**config.mk**
```make
export PLATFORM = asap7
export DESIGN_NAME = datapath_seq
export DESIGN_NICKNAME = d
export VERILOG_FILES = /design/src/rtl/dp_pkg.sv /design/src/rtl/dp_regfile.sv /design/src/rtl/datapath_seq.sv
export SDC_FILE = /design/constraint.sdc
export NUM_CORES = 1
export LEC_CHECK = 0
export BUFFER_PORTS_ARGS = -buffer_cell BUFx4_ASAP7_75t_R
export CAP_MARGIN = 0
export CORE_MARGIN = 1.2
export CORE_UTILIZATION = 25
export CORNER = WC
export DETAILED_ROUTE_END_ITERATION = 7
export HOLD_SLACK_MARGIN = 8.0
export PLACE_DENSITY = 0.44
export RECOVER_POWER = 100
export SETUP_SLACK_MARGIN = 30.0
export SYNTH_ARGS = -nofsm -noshare
export SYNTH_HDL_FRONTEND = slang
export SYNTH_SLANG_ARGS = --single-unit
```
**constraint.sdc**
```tcl
# times in ps, capacitances in fF
create_clock -name clk -period 1290 [get_ports clk]
set_clock_uncertainty 10 [all_clocks]
set_input_delay 258 -clock clk [delete_from_list [all_inputs] [get_ports clk]]
set_output_delay 258 -clock clk [all_outputs]
set_load 5 [all_outputs]
```
**src/rtl/dp_pkg.sv**
```systemverilog
// Shared types for the sequenced datapath: opcode, shift and writeback-source
// encodings, sequencer states and status flag bit positions.
package dp_pkg;

  typedef enum logic [1:0] {
    ALU_ADD = 2'b00,
    ALU_SUB = 2'b01,
    ALU_AND = 2'b10,
    ALU_MVN = 2'b11
  } aluop_e;

  typedef enum logic [1:0] {
    SH_NONE = 2'b00,
    SH_LSL1 = 2'b01,
    SH_LSR1 = 2'b10,
    SH_ASR1 = 2'b11
  } shift_e;

  typedef enum logic [1:0] {
    VS_MDATA = 2'b00,
    VS_IMM8  = 2'b01,
    VS_PC    = 2'b10,
    VS_ALU   = 2'b11
  } vsel_e;

  typedef enum logic [2:0] {
    ST_IDLE = 3'd0,
    ST_RDA  = 3'd1,
    ST_RDB  = 3'd2,
    ST_EXE  = 3'd3,
    ST_WB   = 3'd4
  } state_e;

  // Bit positions inside the 3-bit {Z, N, V} flags vector.
  localparam int Z_BIT = 2;
  localparam int N_BIT = 1;
  localparam int V_BIT = 0;

endpackage

```
**src/rtl/dp_regfile.sv**
```systemverilog
// General register file: one synchronous write port, one combinational operand
// read port and one combinational debug read port. A read of the register being
// written in the same cycle returns the old contents (no bypass).
module dp_regfile #(
  parameter int DATA_W = 16,
  parameter int NREGS  = 8,
  localparam int AW    = $clog2(NREGS)
) (
  input  logic              clk,
  input  logic              rst_n,
  input  logic              we,
  input  logic [AW-1:0]     waddr,
  input  logic [DATA_W-1:0] wdata,
  input  logic [AW-1:0]     raddr,
  output logic [DATA_W-1:0] rdata,
  input  logic [AW-1:0]     dbg_addr,
  output logic [DATA_W-1:0] dbg_data
);

  logic [DATA_W-1:0] regs_q [NREGS];

  // Register storage: cleared on reset, written on the edge when we is high.
  always_ff @(posedge clk or negedge rst_n) begin
    if (!rst_n) begin
      for (int i = 0; i < NREGS; i++) begin
        regs_q[i] <= '0;
      end
    end else if (we) begin
      regs_q[waddr] <= wdata;
    end
  end

  assign rdata    = regs_q[raddr];
  assign dbg_data = regs_q[dbg_addr];

endmodule

```
**src/rtl/datapath_seq.sv**
```systemverilog
// Parametrised datapath (register file, A/B/C operand registers, shifter, ALU,
// status flags) driven by an internal micro-sequencer. A controller hands over
// one whole instruction through a valid/ready request port and gets a one-cycle
// done pulse when it completes.
//
// Handshake: a request is accepted on a rising edge where req_valid && req_ready.
// req_ready is high only while the sequencer is IDLE; req_* fields, mdata and pc
// are captured at that edge and ignored at all other times.
module datapath_seq
  import dp_pkg::*;
#(
  parameter int DATA_W  = 16,
  parameter int NREGS   = 8,
  parameter int PC_W    = 9,
  parameter int IMM5_W  = 5,
  parameter int IMM8_W  = 8,
  localparam int RA_W   = $clog2(NREGS)
) (
  input  logic              clk,
  input  logic              rst_n,
  input  logic              req_valid,
  output logic              req_ready,
  input  logic [RA_W-1:0]   req_rn,
  input  logic [RA_W-1:0]   req_rm,
  input  logic [RA_W-1:0]   req_rd,
  input  logic [1:0]        req_aluop,
  input  logic [1:0]        req_shift,
  input  logic              req_asel,
  input  logic              req_bsel,
  input  logic [1:0]        req_vsel,
  input  logic              req_wen,
  input  logic              req_loads,
  input  logic [IMM5_W-1:0] req_imm5,
  input  logic [IMM8_W-1:0] req_imm8,
  input  logic [DATA_W-1:0] mdata,
  input  logic [PC_W-1:0]   pc,
  output logic              done,
  output logic [DATA_W-1:0] result,
  output logic [2:0]        flags,
  input  logic [RA_W-1:0]   dbg_rnum,
  output logic [DATA_W-1:0] dbg_rdata
);

  localparam int MSB = DATA_W - 1;

  // Sequencer state and registered handshake outputs.
  state_e            state_q;
  logic              ready_q;
  logic              done_q;

  // Captured request.
  logic [RA_W-1:0]   rn_q, rm_q, rd_q;
  aluop_e            aluop_q;
  shift_e            shift_q;
  vsel_e             vsel_q;
  logic              asel_q, bsel_q, wen_q, loads_q;
  logic [IMM5_W-1:0] imm5_q;
  logic [IMM8_W-1:0] imm8_q;
  logic [DATA_W-1:0] mdata_q;
  logic [PC_W-1:0]   pc_q;

  // Operand / result registers.
  logic [DATA_W-1:0] a_q, b_q, c_q;
  logic [2:0]        flags_q;

  // Combinational datapath nets.
  logic [DATA_W-1:0] rf_rdata;
  logic [RA_W-1:0]   rf_raddr;
  logic              rf_we;
  logic [DATA_W-1:0] wb_data;
  logic [DATA_W-1:0] b_sh;
  logic [DATA_W-1:0] ain, bin;
  logic [DATA_W-1:0] alu_res;
  logic [2:0]        alu_flags;

  // The single operand port reads rn during RDA and rm during RDB.
  assign rf_raddr = (state_q == ST_RDB) ? rm_q : rn_q;
  assign rf_we    = (state_q == ST_WB) && wen_q;

  dp_regfile #(
    .DATA_W (DATA_W),
    .NREGS  (NREGS)
  ) u_regfile (
    .clk      (clk),
    .rst_n    (rst_n),
    .we       (rf_we),
    .waddr    (rd_q),
    .wdata    (wb_data),
    .raddr    (rf_raddr),
    .rdata    (rf_rdata),
    .dbg_addr (dbg_rnum),
    .dbg_data (dbg_rdata)
  );

  // One-bit shifter on the B register.
  always_comb begin
    b_sh = b_q;
    case (shift_q)
      SH_LSL1: b_sh = {b_q[MSB-1:0], 1'b0};
      SH_LSR1: b_sh = {1'b0, b_q[MSB:1]};
      SH_ASR1: b_sh = {b_q[MSB], b_q[MSB:1]};
      default: b_sh = b_q;
    endcase
  end

  assign ain = asel_q ? '0 : a_q;
  assign bin = bsel_q ? DATA_W'($signed(imm5_q)) : b_sh;

  // ALU with two's-complement overflow detection for ADD/SUB.
  always_comb begin
    alu_res   = '0;
    alu_flags = '0;
    case (aluop_q)
      ALU_ADD: begin
        alu_res          = ain + bin;
        alu_flags[V_BIT] = (ain[MSB] == bin[MSB]) && (alu_res[MSB] != ain[MSB]);
      end
      ALU_SUB: begin
        alu_res          = ain - bin;
        alu_flags[V_BIT] = (ain[MSB] != bin[MSB]) && (alu_res[MSB] != ain[MSB]);
      end
      ALU_AND: alu_res = ain & bin;
      default: alu_res = ~bin;
    endcase
    alu_flags[Z_BIT] = (alu_res == '0);
    alu_flags[N_BIT] = alu_res[MSB];
  end

  // Writeback source mux; the ALU path writes the C register.
  always_comb begin
    wb_data = c_q;
    case (vsel_q)
      VS_MDATA: wb_data = mdata_q;
      VS_IMM8:  wb_data = DATA_W'($signed(imm8_q));
      VS_PC:    wb_data = DATA_W'(pc_q);
      default:  wb_data = c_q;
    endcase
  end

  // Micro-sequencer: request capture, operand loads, execute and writeback.
  always_ff @(posedge clk or negedge rst_n) begin
    if (!rst_n) begin
      state_q <= ST_IDLE;
      ready_q <= 1'b1;
      done_q  <= 1'b0;
      rn_q    <= '0;
      rm_q    <= '0;
      rd_q    <= '0;
      aluop_q <= ALU_ADD;
      shift_q <= SH_NONE;
      vsel_q  <= VS_MDATA;
      asel_q  <= 1'b0;
      bsel_q  <= 1'b0;
      wen_q   <= 1'b0;
      loads_q <= 1'b0;
      imm5_q  <= '0;
      imm8_q  <= '0;
      mdata_q <= '0;
      pc_q    <= '0;
      a_q     <= '0;
      b_q     <= '0;
      c_q     <= '0;
      flags_q <= '0;
    end else begin
      done_q <= 1'b0;
      case (state_q)
        ST_IDLE: begin
          if (req_valid) begin
            rn_q    <= req_rn;
            rm_q    <= req_rm;
            rd_q    <= req_rd;
            aluop_q <= aluop_e'(req_aluop);
            shift_q <= shift_e'(req_shift);
            vsel_q  <= vsel_e'(req_vsel);
            asel_q  <= req_asel;
            bsel_q  <= req_bsel;
            wen_q   <= req_wen;
            loads_q <= req_loads;
            imm5_q  <= req_imm5;
            imm8_q  <= req_imm8;
            mdata_q <= mdata;
            pc_q    <= pc;
            ready_q <= 1'b0;
            if (vsel_e'(req_vsel) == VS_ALU) begin
              state_q <= ST_RDA;
            end else begin
              state_q <= ST_WB;
              done_q  <= 1'b1;
            end
          end
        end
        ST_RDA: begin
          a_q     <= rf_rdata;
          state_q <= ST_RDB;
        end
        ST_RDB: begin
          b_q     <= rf_rdata;
          state_q <= ST_EXE;
        end
        ST_EXE: begin
          c_q <= alu_res;
          if (loads_q) begin
            flags_q <= alu_flags;
          end
          state_q <= ST_WB;
          done_q  <= 1'b1;
        end
        ST_WB: begin
          state_q <= ST_IDLE;
          ready_q <= 1'b1;
        end
        default: begin
          state_q <= ST_IDLE;
          ready_q <= 1'b1;
        end
      endcase
    end
  end

  assign req_ready = ready_q;
  assign done      = done_q;
  assign result    = c_q;
  assign flags     = flags_q;

endmodule

```
==> Flow_metrics.wiki, run 1 <==
{| class="wikitable"
! Metric !! Value
|-
| Result of the run || finished, violations left
|-
| Violated checks || max-slew violations
|-
| Critical Path Fanout Max || 49
|-
| Later-pin clock latency in the skew report || 128 ps
|-
| Launch instance of the worst min-delay path || result[13]
|-
| Number of remaining DRC errors || 0
|-
| Nature of the critical path startpoint || primary input
|-
| Max frequency || 0.909 GHz
|-
| Unrepaired setup endpoints after global routing || false
|-
| Actual transition at the worst max-transition pin || 596 ps
|-
| Library cells used by synthesis || 46
|-
| Startpoint of the most critical setup path || dbg_rnum[0]
|-
| Syn-to-layout area delta || 11.9%
|-
| Min cycle time layout || 1101 ps
|-
| Area enclosed by the die boundary || between 1000 and 1500 µm²
|-
| Clock tree from TritonCTS || done
|-
| CTS root buffer || BUFx8_ASAP7_75t_R
|-
| Horizontal die dimension || 33.4 µm
|-
| CTS resizes || 0
|-
| Residual overflow from global routing || 0
|-
| Required @ worst endpoint || 1022 ps
|-
| Top library cells by usage in the layout, fill and taps aside || NAND2x1_ASAP7_75t_R, DFFASRHQNx1_ASAP7_75t_R, TIEHIx1_ASAP7_75t_R, OA21x2_ASAP7_75t_R, AO21x1_ASAP7_75t_R
|-
| Wire length on M4 || between 400 and 500 µm
|-
| Endpoints failing hold || 0
|-
| Final design area excluding fillers || approximately 270 µm²
|-
| Placement row count || 114
|-
| Maxcap violations || 0
|-
| Number of clock buffers inserted by TritonCTS || 18
|-
| Hold-critical path depth || 1
|-
| Synthesized instance count || ~1800
|-
| Path depth of the worst reg2reg path || 16
|-
| Routed wire length per instance || 2.86 µm
|-
| Worst setup path category || primary input to output port
|-
| Total power || 1.48 mW
|-
| Count of final setup violators || 0
|-
| Main flop type after synthesis || DFFASRHQNx1_ASAP7_75t_R
|-
| Count of buffers added by post-CTS timing repair for setup || 0
|-
| Number of slew-limit violations in the final report || 336
|-
| Detailed-router iteration count before antenna repair || 3
|-
| Number of DRC markers in iteration 0 || 360
|-
| Final antenna-violating net count || 0
|-
| Vertical extent of the die || ~33 µm
|-
| Cell types occupying the most area after synthesis || DFFASRHQNx1_ASAP7_75t_R, NAND2x1_ASAP7_75t_R, OA21x2_ASAP7_75t_R, AO21x1_ASAP7_75t_R, OA211x2_ASAP7_75t_R
|-
| Number of cells in the finished layout apart from fillers || 2394
|-
| Leakage power total || 2520 nW
|-
| Detailed-route wire length || 6840 µm
|-
| Portion of the post-synthesis area used by sequential elements || 0.379
|-
| Maximum level of the CTS H-tree || 1
|-
| Number of global-route vias before repair || 15700
|-
| Length of routed M3 wiring || 3450 µm
|-
| Wire length of the first global-routing pass || 9860 µm
|-
| Max transition margin || -0.863
|-
| CP Data Arrival Time || 833 ps
|-
| Fraction of layout cells with a size suffix above 1 || 0.307
|-
| Critical path capture point type || output port
|-
| Starting density of the core || 0.252
|-
| Dominant cell type by area after synthesis || DFFASRHQNx1_ASAP7_75t_R
|-
| CTS hold repair buffers || 0
|-
| Io pins || 100
|-
| Most common cell after layout, fill and taps aside || NAND2x1_ASAP7_75t_R
|-
| Clock sink count || 241
|-
| Instance count after placement with tap cells included || 2362
|-
| Post-synthesis instance area || around 240 µm²
|-
| Fraction of post-synthesis cell area in the top cell type by area || 0.379
|-
| Count of inserted antenna diode cells || 0
|-
| # nets final || 2161
|-
| Count of input and output buffers || 99
|-
| M2 wire length || between 2000 and 3000 µm
|-
| Pin count of the biggest net entering global routing || 76
|-
| Buffer depth of the longest clock path || 3
|-
| Syn Area/Cell || 0.131 µm²
|-
| Global-route usage over all layers || 0.0710
|-
| Tcrit/Tclk final || 0.853
|-
| Final Wtd Congestion || 0.569
|-
| Number of warnings printed during yosys synthesis || 1
|-
| Worst Hold Class || register to register
|-
| Power per Cell Area || 5510 nW/µm²
|-
| Vias after detailed routing || 18000
|-
| Via density per instance || 7.53
|-
| Post-synth ARST share || 1.00
|-
| Core region area || 954 µm²
|-
| FF-to-FF Start || bsel_q
|-
| Max VDD drop || 2.16 mV
|-
| Flip-flop and latch count after synthesis || approximately 240
|-
| Setup TNS after final layout || 0 ps
|-
| Clock-pin transition on the worst setup and hold timing paths || between 20 and 25 ps
|-
| Detailed Place HPWL || 4990 µm
|-
| Post-detailed-placement cell area || roughly 260 µm²
|}
metrics by stage:
step | setup WS [ps] | utilization | hold slack, ps
CTS | 295 | 0.283 | 75.3
finish | 189 | 0.282 | 75.2
floorplan | 393 | - | 70.9
global placement | 303 | 0.275 | 75.1
global route | 167 | 0.282 | 78.4
detailed placement | 296 | 0.275 | 75.5
synth_stat cells (2+ instances only):
cell type and count:
AO32x1_ASAP7_75t_R 9, XOR2x2_ASAP7_75t_R 7, AND4x1_ASAP7_75t_R 13, AOI22x1_ASAP7_75t_R 5, OA31x2_ASAP7_75t_R 4, OA33x2_ASAP7_75t_R 2
OR4x1_ASAP7_75t_R 11, INVx1_ASAP7_75t_R 140, OAI22x1_ASAP7_75t_R 2, NOR3x1_ASAP7_75t_R 3, OA21x2_ASAP7_75t_R 176, AO211x2_ASAP7_75t_R 9
AND3x1_ASAP7_75t_R 30, AOI221x1_ASAP7_75t_R 2, NAND2x1_ASAP7_75t_R 299, NOR2x1_ASAP7_75t_R 111, NAND3x1_ASAP7_75t_R 6, OAI21x1_ASAP7_75t_R 42
OR3x1_ASAP7_75t_R 59, AO221x1_ASAP7_75t_R 10, AOI211x1_ASAP7_75t_R 5, BUFx3_ASAP7_75t_R 4, BUFx2_ASAP7_75t_R 121, DFFASRHQNx1_ASAP7_75t_R 241
MAJx2_ASAP7_75t_R 18, AND2x2_ASAP7_75t_R 79, AO22x1_ASAP7_75t_R 11, OR2x2_ASAP7_75t_R 35, XNOR2x2_ASAP7_75t_R 16, INVx2_ASAP7_75t_R 2
AO21x1_ASAP7_75t_R 177, OA211x2_ASAP7_75t_R 124, AOI21x1_ASAP7_75t_R 41, BUFx12f_ASAP7_75t_R 2, FAx1_ASAP7_75t_R 2, AO31x2_ASAP7_75t_R 5
final timing paths:
| check | endpoint | slack (ps) |
|---|---|---|
| worst max-delay path | dbg_rdata[6] | 189 |
| worst min-delay path | result[13] | 75 |
| worst max register to register | flags[2] | 289 |
| worst min register to register | result[13] | 75 |
| max in group asynchronous | u_regfile.regs_q[20] | 605 |
| min in group asynchronous | mdata_q[10] | 234 |
metal layers:
layer | track usage | vias to the layer above | part of all wire
M1 | - | 6534 | -
M2 | 0.171 | 10700 | 0.42
M3 | 0.151 | 720 | 0.50
M4 | 0.0124 | 106 | 0.059
M5 | 0.00937 | 0 | 0.020
M6 | 0 | 0 | 0
M7 | 0 | - | 0
critical path, stage by stage:
cell                 delay [ps]
BUFx2_ASAP7_75t_R           145
INVx1_ASAP7_75t_R           169
OA211x2_ASAP7_75t_R         114
AO21x1_ASAP7_75t_R           36
OA21x2_ASAP7_75t_R           43
BUFx4_ASAP7_75t_R            52
kinds of logic after synthesis:
| family | count (synthesis) | synth area share |
|---|---|---|
| AND/OR/NAND/NOR | 650 | 0.241 |
| AO/OA/AOI/OAI | 627 | 0.285 |
| buffers and inverters | 270 | 0.0668 |
| flip-flops | 241 | 0.379 |
| XOR/XNOR | 24 | 0.0160 |
| adder cells (fa/ha/maj) | 20 | 0.0115 |
| other | 1 | 0.000182 |
state kept, by name, summed over array words and instances, names as in the netlist, 5 cells and up:
signal            flops
imm8_q                8
result               16
a_q                  16
u_regfile.regs_q    128
mdata_q              16
b_q                  16
pc_q                  9
imm5_q                5
power by group:
| group | switching, mW | internal [mW] |
|---|---|---|
| Clock | 0.0681 | 0.0848 |
| Combinational | 0.518 | 0.446 |
| Sequential | 0.0816 | 0.283 |
| Total | 0.667 | 0.814 |
layout make-up:
type                            count  area [µm²]
Clock buffer                       26        6.60
Sequential cell                   241        91.4
Multi-Input combinational cell   1321         133
Clock inverter                      6       0.539
Fill cell                        4450         685
Timing Repair Buffer              131        12.4
Tap cell                          286        8.34
Tie cell                          241        10.5
Inverter                          142        6.25
Note: power is estimated with default switching activity, not from simulation.
==> run 2: changes to the inputs <==
--- a/config.mk
+++ b/config.mk
@@ -13,7 +13,7 @@
 export DETAILED_ROUTE_END_ITERATION = 7
 export HOLD_SLACK_MARGIN = 8.0
 export PLACE_DENSITY = 0.44
-export RECOVER_POWER = 100
+export RECOVER_POWER = 25
 export SETUP_SLACK_MARGIN = 30.0
 export SYNTH_ARGS = -nofsm -noshare
 export SYNTH_HDL_FRONTEND = slang
==> run 2 against run 1 <==
  * The flow still finishes with violations (max-slew violations)
  * Hold slack about the same
  * Clock power hardly changed
  * Clock-buffer cell count stayed put
  * Worst setup slack improved by 100 ps
  * Cell count stayed put
  * Register-to-register slack barely moved
  * Utilization about the same
  * Power shrank 0.28%
  * Critical path type is now register to register
  * Largest power group unchanged
==> Flow_metrics.wiki, run 2 (synthesized netlist as in run 1, its figures left out) <==
{| class="wikitable"
! Metric !! Value
|-
| Crit path buffers/inverters || 2 (-1)
|-
| CP Data Arrival Time || 1081 ps (+248 ps)
|-
| Placement row count || 114 (unchanged)
|-
| Final design area excluding fillers || 270 µm² (about the same)
|-
| Count of inserted antenna diode cells || 0 (unchanged)
|-
| Syn-to-layout area delta || 11.9% (about the same)
|-
| Clock-pin transition on the worst setup and hold timing paths || 21 ps (about the same)
|-
| Clock sink count || 241 (unchanged)
|-
| Count of input and output buffers || 99 (unchanged)
|-
| Max frequency || 1.00 GHz (+10%)
|-
| Critical R2R Capture || flags[2]
|-
| Slowest cell delay on critical path || 103 ps (-66 ps)
|-
| Detailed-route wire length || 6840 µm (unchanged)
|-
| Endpoints failing hold || 0 (unchanged)
|-
| Maximum level of the CTS H-tree || 1 (unchanged)
|-
| Levels on crit path || 16 (+10)
|-
| Vias after detailed routing || 18100 (+0.31%)
|-
| Wire length of the first global-routing pass || 9860 µm (unchanged)
|-
| Setup TNS after final layout || 0 ps (unchanged)
|-
| Vertical extent of the die || 33.4 µm (unchanged)
|-
| M3 Use GR || 0.151 (unchanged)
|-
| Buffer depth of the longest clock path || 3 (unchanged)
|-
| Detailed Place HPWL || 4990 µm (unchanged)
|-
| Via density per instance || 7.55 (+0.31%)
|-
| Global-route usage over all layers || 0.0710 (unchanged)
|-
| Worst Hold Class || register to register
|-
| Actual transition at the worst max-transition pin || 595 ps (-0.874 ps)
|-
| Unrepaired setup endpoints after global routing || false
|-
| Io pins || 100 (unchanged)
|-
| Chain of cells forming the critical path || BUFx2 > INVx1 > AND2x2 > AOI21x1 > FAx1 > AND3x1 > AND4x1 > AO21x1 > AO211x2 > AO21x1 > AO21x1 > OR3x1 > OR3x1 > OR5x1 > NOR3x1 > AO32x1
|-
| Max transition margin || -0.860 (+0.00273)
|-
| CTS resizes || 0 (unchanged)
|-
| Starting density of the core || 0.252 (unchanged)
|-
| Count of final setup violators || 0 (unchanged)
|-
| M4 layer usage reported by global route || 0.0124 (unchanged)
|-
| Delay-heaviest family, CP || simple AND/OR/NAND/NOR gates
|-
| Number of flip-flops under the largest register name || 128 (unchanged)
|-
| Number of slew-limit violations in the final report || 204 (-39%)
|-
| Number of clock buffers inserted by TritonCTS || 18 (unchanged)
|-
| Final Wtd Congestion || 0.569 (unchanged)
|-
| Routed wire length per instance || 2.86 µm (unchanged)
|-
| Min cycle time layout || 1000 ps (-101 ps)
|-
| Pin count of the biggest net entering global routing || 76 (unchanged)
|-
| Number of filler cells placed in the layout || 4453 (+0.067%)
|-
| Worst setup path category || register to register
|-
| Hold Path Sink || result[13]
|-
| Startpoint of the most critical setup path || bsel_q
|-
| Result of the run || finished, violations left
|-
| Later-pin clock latency in the skew report || 128 ps (about the same)
|-
| Tcrit/Tclk final || 0.775 (-0.0780)
|-
| Hold-critical path depth || 1 (unchanged)
|-
| M2 Use GR || 0.171 (unchanged)
|-
| Max VDD drop || 2.19 mV (+0.96%)
|-
| Share of the core filled with cells in the final layout || 0.283 (about the same)
|-
| Instance count after placement with tap cells included || 2362 (unchanged)
|-
| Count of buffers added by post-CTS timing repair for setup || 0 (unchanged)
|-
| Number of remaining DRC errors || 0 (unchanged)
|-
| Core region area || 954 µm² (unchanged)
|-
| Maxcap violations || 0 (unchanged)
|-
| Most common cell after layout, fill and taps aside || NAND2x1_ASAP7_75t_R
|-
| Combined flip-flop and latch cell area || 91.4 µm² (unchanged)
|-
| CTS root buffer || BUFx8_ASAP7_75t_R
|-
| FF-to-FF Start || bsel_q
|-
| Residual overflow from global routing || 0 (unchanged)
|-
| Number of global-route vias before repair || 15700 (unchanged)
|-
| Leakage power total || 2530 nW (+0.23%)
|-
| Flop-to-flop setup slack || 290 ps (about the same)
|-
| Power per Cell Area || 5490 nW/µm² (-0.34%)
|-
| Top library cells by usage in the layout, fill and taps aside || NAND2x1_ASAP7_75t_R, DFFASRHQNx1_ASAP7_75t_R, TIEHIx1_ASAP7_75t_R, OA21x2_ASAP7_75t_R, AO21x1_ASAP7_75t_R
|-
| Critical Path Fanout Max || 22 (-55%)
|-
| Final antenna-violating net count || 0 (unchanged)
|-
| Number of cells in the finished layout apart from fillers || 2394 (unchanged)
|-
| Slowest cell on crit path || INVx1_ASAP7_75t_R
|-
| Area enclosed by the die boundary || 1120 µm² (unchanged)
|-
| Detailed-router iteration count before antenna repair || 3 (unchanged)
|-
| CTS hold repair buffers || 0 (unchanged)
|-
| Critical path capture point type || register
|-
| Number of DRC markers in iteration 0 || 387 (+7.5%)
|-
| Most flops, register || u_regfile.regs_q
|-
| # nets final || 2161 (unchanged)
|-
| Nature of the critical path startpoint || register
|-
| GRT Max-Usage Layer || M2
|-
| Violated checks || max-slew violations
|-
| Launch instance of the worst min-delay path || result[13]
|-
| Clock tree from TritonCTS || done
|-
| Fraction of layout cells with a size suffix above 1 || 0.307 (unchanged)
|-
| Most common cell type on the critical path || AO21x1_ASAP7_75t_R
|-
| Final-layout worst hold slack || 75.2 ps (-0.000300 ps)
|-
| Path depth of the worst reg2reg path || 16 (unchanged)
|-
| Horizontal die dimension || 33.4 µm (unchanged)
|-
| Area of combinational cells with multiple inputs || 133 µm² (unchanged)
|-
| Post-detailed-placement cell area || 263 µm² (unchanged)
|-
| Required @ worst endpoint || 1371 ps (+349 ps)
|}
## run 2: cell types whose count changed in the layout (fill, tap and decap cells not counted)
cell	delta
BUFx2_ASAP7_75t_R	-6
BUFx4_ASAP7_75t_R	+1
BUFx5_ASAP7_75t_R	+2
BUFx3_ASAP7_75t_R	+3
## run 2: worst register-to-register path, stage by stage (launching register included)
cell and delay (ps):
DFFASRHQNx1_ASAP7_75t_R 80, BUFx2_ASAP7_75t_R 87, INVx1_ASAP7_75t_R 108, AND2x2_ASAP7_75t_R 68
AOI21x1_ASAP7_75t_R 56, FAx1_ASAP7_75t_R 80, AND3x1_ASAP7_75t_R 45, AND4x1_ASAP7_75t_R 28
AO21x1_ASAP7_75t_R 40, AO211x2_ASAP7_75t_R 44, AO21x1_ASAP7_75t_R 49, AO21x1_ASAP7_75t_R 40
OR3x1_ASAP7_75t_R 49, OR3x1_ASAP7_75t_R 44, OR5x1_ASAP7_75t_R 79, NOR3x1_ASAP7_75t_R 23
AO32x1_ASAP7_75t_R 37
## run 2: per-layer routing
metal,share of wire,wire (µm),vias up
M2,0.42,2850,10700
M7,0,0,-
M1,-,-,6534
M3,0.50,3450,744
M4,0.059,402,100
M5,0.019,131,0
M6,0,0,0
## run 2: power breakdown
group	total, mW	leakage, nW	internal (mW)	switching [mW]
Combinational	0.962	1840	0.442	0.518
Sequential	0.365	537	0.283	0.0815
Clock	0.153	149	0.0848	0.0679
Total	1.48	2530	0.810	0.667
## run 2: final cells by class
class / instances / area share
tap: 286 / 0.0309
tie: 241 / 0.0391
clock inverter: 6 / 0.00200
multi-input combinational: 1321 / 0.495
sequential: 241 / 0.339
inverter: 142 / 0.0232
timing repair buffer: 131 / 0.0467
clock buffer: 26 / 0.0245
## run 2: worst max path at each step
stage | slack [ps] | to
5_1_grt | 257 | flags[2]
3_5_place_dp | 296 | dbg_rdata[6]
2_1_floorplan | 393 | flags[2]
3_3_place_gp | 303 | dbg_rdata[6]
4_1_cts | 295 | dbg_rdata[6]
6_report | 290 | flags[2]
## run 2: metrics by stage
stage | worst slack, ps | power (mW)
final | 290 | 1.48
after global routing | 257 | 1.55
after CTS | 295 | 1.49
after detailed placement | 296 | 1.33
after global placement | 303 | 1.33
after floorplan | 393 | 1.18
==> run 3: changes to the inputs <==
==> constraint.sdc (replaced) <==
# times in ps, capacitances in fF
create_clock -name clk -period 930 [get_ports clk]
set_clock_uncertainty 10 [all_clocks]
set_input_delay 186 -clock clk [delete_from_list [all_inputs] [get_ports clk]]
set_output_delay 186 -clock clk [all_outputs]
set_load 5 [all_outputs]
==> run 3 against run 2 <==
  * The run still ends with max-slew violations unresolved
  * Fmax up 15%
  * Wire length up 1.4%
  * Design area up 0.63%
  * Flip-flop and latch count unchanged
  * Critical endpoint unchanged
  * Largest cell class unchanged
  * Largest power group unchanged
==> Flow_metrics.wiki, run 3 (synthesized netlist as in run 1, its figures left out) <==
{| class="wikitable"
! Metric !! Value
|-
| Syn-to-layout area delta || 12.6%
|-
| Maxcap violations || 0 (unchanged)
|-
| CTS hold repair buffers || 0 (unchanged)
|-
| Max frequency || 1.15 GHz (+15%)
|-
| Top library cells by usage in the layout, fill and taps aside || NAND2x1_ASAP7_75t_R, DFFASRHQNx1_ASAP7_75t_R, TIEHIx1_ASAP7_75t_R, OA21x2_ASAP7_75t_R, AO21x1_ASAP7_75t_R
|-
| Tcrit/Tclk final || 0.935 (+0.159)
|-
| Number of cells in the finished layout apart from fillers || 2412 (+0.75%)
|-
| Number of DRC markers in iteration 0 || 373 (-3.6%)
|-
| Maximum level of the CTS H-tree || 1 (unchanged)
|-
| Detailed-route wire length || 6930 µm (+1.4%)
|-
| Core region area || 954 µm² (unchanged)
|-
| Length of routed M3 wiring || 3430 µm (-0.70%)
|-
| CTS root buffer || BUFx8_ASAP7_75t_R
|-
| Actual transition at the worst max-transition pin || 489 ps (-106 ps)
|-
| Detailed-router iteration count before antenna repair || 4 (+1)
|-
| Count of final setup violators || 0 (unchanged)
|-
| Critical Path Fanout Max || 9 (-59%)
|-
| Unrepaired setup endpoints after global routing || false
|-
| Global-route usage over all layers || 0.0725 (+0.00146)
|-
| Vertical extent of the die || 33.4 µm (unchanged)
|-
| Clock tree from TritonCTS || done
|-
| Most common cell type on the critical path || OR4x1_ASAP7_75t_R
|-
| Instance count after placement with tap cells included || 2377 (+0.64%)
|-
| Setup TNS after final layout || 0 ps (unchanged)
|-
| Worst Hold Class || register to register
|-
| Later-pin clock latency in the skew report || 130 ps (+2 ps)
|-
| Power per Cell Area || 7580 nW/µm² (+38%)
|-
| Number of flip-flops under the largest register name || 128 (unchanged)
|-
| Critical path capture point type || register
|-
| CP Data Arrival Time || 952 ps (-129 ps)
|-
| Number of remaining DRC errors || 0 (unchanged)
|-
| Clock sink count || 241 (unchanged)
|-
| Detailed Place HPWL || 5070 µm (+1.5%)
|-
| Most flops, register || u_regfile.regs_q
|-
| Min cycle time layout || 869 ps (-131 ps)
|-
| Slowest cell delay on critical path || 85 ps (-18 ps)
|-
| Worst setup path category || register to register
|-
| M2 wire length || 2940 µm (+3.1%)
|-
| Max transition margin || -0.529 (+0.331)
|-
| Max VDD drop || 2.20 mV (+0.87%)
|-
| Fraction of layout cells with a size suffix above 1 || 0.313 (+0.00587)
|-
| Final antenna-violating net count || 0 (unchanged)
|-
| Leakage power total || 2560 nW (+1.1%)
|-
| Violated checks || max-slew violations
|-
| Routed wire length per instance || 2.87 µm (+0.60%)
|-
| Vias after detailed routing || 17900 (-0.71%)
|-
| Via density per instance || 7.44 (-1.5%)
|-
| Chain of cells forming the critical path || BUFx3 > BUFx2 > BUFx6f > OR2x2 > OA31x2 > AO21x2 > AO222x2 > OR4x1 > OA211x2 > AND3x1 > OR4x1 > OR3x1 > OR5x1 > NOR3x1 > AO32x1
|-
| Pin count of the biggest net entering global routing || 68 (-11%)
|-
| Most common cell after layout, fill and taps aside || NAND2x1_ASAP7_75t_R
|-
| Number of slew-limit violations in the final report || 248 (+22%)
|-
| Result of the run || finished, violations left
|-
| Endpoints failing hold || 0 (unchanged)
|-
| Wire length on M4 || 411 µm (+2.2%)
|-
| Crit path buffers/inverters || 3 (+1)
|-
| Final-layout worst hold slack || 75.9 ps (+0.693 ps)
|-
| Starting density of the core || 0.252 (unchanged)
|-
| Placement row count || 114 (unchanged)
|-
| Count of input and output buffers || 99 (unchanged)
|-
| Required @ worst endpoint || 1013 ps (-358 ps)
|-
| CTS resizes || 0 (unchanged)
|-
| Buffer depth of the longest clock path || 3 (unchanged)
|-
| Area enclosed by the die boundary || 1120 µm² (unchanged)
|-
| Flop-to-flop setup slack || 61 ps (-229 ps)
|-
| Number of clock buffers inserted by TritonCTS || 17 (-1)
|-
| Io pins || 100 (unchanged)
|-
| Clock-pin transition on the worst setup and hold timing paths || 21 ps (about the same)
|-
| Slowest cell on crit path || DFFASRHQNx1_ASAP7_75t_R
|-
| Number of global-route vias before repair || 15800 (+0.46%)
|-
| Final Wtd Congestion || 0.558 (-1.8%)
|-
| Horizontal die dimension || 33.4 µm (unchanged)
|-
| Delay-heaviest family, CP || simple AND/OR/NAND/NOR gates
|-
| Nature of the critical path startpoint || register
|-
| Wire length of the first global-routing pass || 10000 µm (+1.9%)
|-
| Residual overflow from global routing || 0 (unchanged)
|-
| Count of inserted antenna diode cells || 0 (unchanged)
|-
| # nets final || 2180 (+0.88%)
|}
## run 3: cell count changes in the layout (fill, tap and decap cells not counted), sizes merged
| cell | previous run | this run |
|---|---|---|
| INV | 148 | 145 |
| BUF | 157 | 178 |
## run 3: through the flow
stage / instance area (µm²) / utilization / total power [mW] / setup slack (ps)
6_report: 271 / 0.284 / 2.06 / 60.8
5_1_grt: 271 / 0.284 / 2.15 / 38.1
4_1_cts: 271 / 0.284 / 2.07 / 34.1
3_5_place_dp: 264 / 0.277 / 1.85 / 34.3
3_3_place_gp: 264 / 0.277 / 1.85 / 46.9
2_1_floorplan: 251 / - / 1.63 / 32.7
## run 3: power breakdown
group | internal, mW | switching (mW) | total [mW] | leakage [nW]
Sequential | 0.393 | 0.110 | 0.504 | 537
Combinational | 0.622 | 0.719 | 1.34 | 1870
Clock | 0.118 | 0.0926 | 0.211 | 148
Total | 1.13 | 0.922 | 2.06 | 2560
## run 3: final cells by class
| type | count | area [µm²] |
|---|---|---|
| Fill cell | 4450 | 683 |
| Multi-Input combinational cell | 1321 | 133 |
| Sequential cell | 241 | 91.4 |
| Timing Repair Buffer | 151 | 14.4 |
| Tie cell | 241 | 10.5 |
| Tap cell | 286 | 8.34 |
| Clock buffer | 27 | 6.71 |
| Inverter | 142 | 6.25 |
| Clock inverter | 3 | 0.321 |
## run 3: path summary, 6_finish.rpt
check / startpoint / endpoint / depth (start not counted)
max: bsel_q / flags[2] / 15
min: result[13] / result[13] / 1
max reg2reg: bsel_q / flags[2] / 15
min reg2reg: result[13] / result[13] / 1
max in group asynchronous: rst_n / req_ready / 2
min in group asynchronous: rst_n / mdata_q[10] / 1
## run 3: per-layer routing
layer | track usage | up-vias
M1 | - | 6570
M2 | 0.177 | 10600
M3 | 0.149 | 702
M4 | 0.0160 | 107
M5 | 0.00962 | 2
M6 | 0 | 0
M7 | 0 | -
## run 3: what timing repair did
action,4_1_cts,5_1_grt
endpoints found under the hold margin,0,0
setup buffers,0,5
endpoints found under the setup margin,0,1
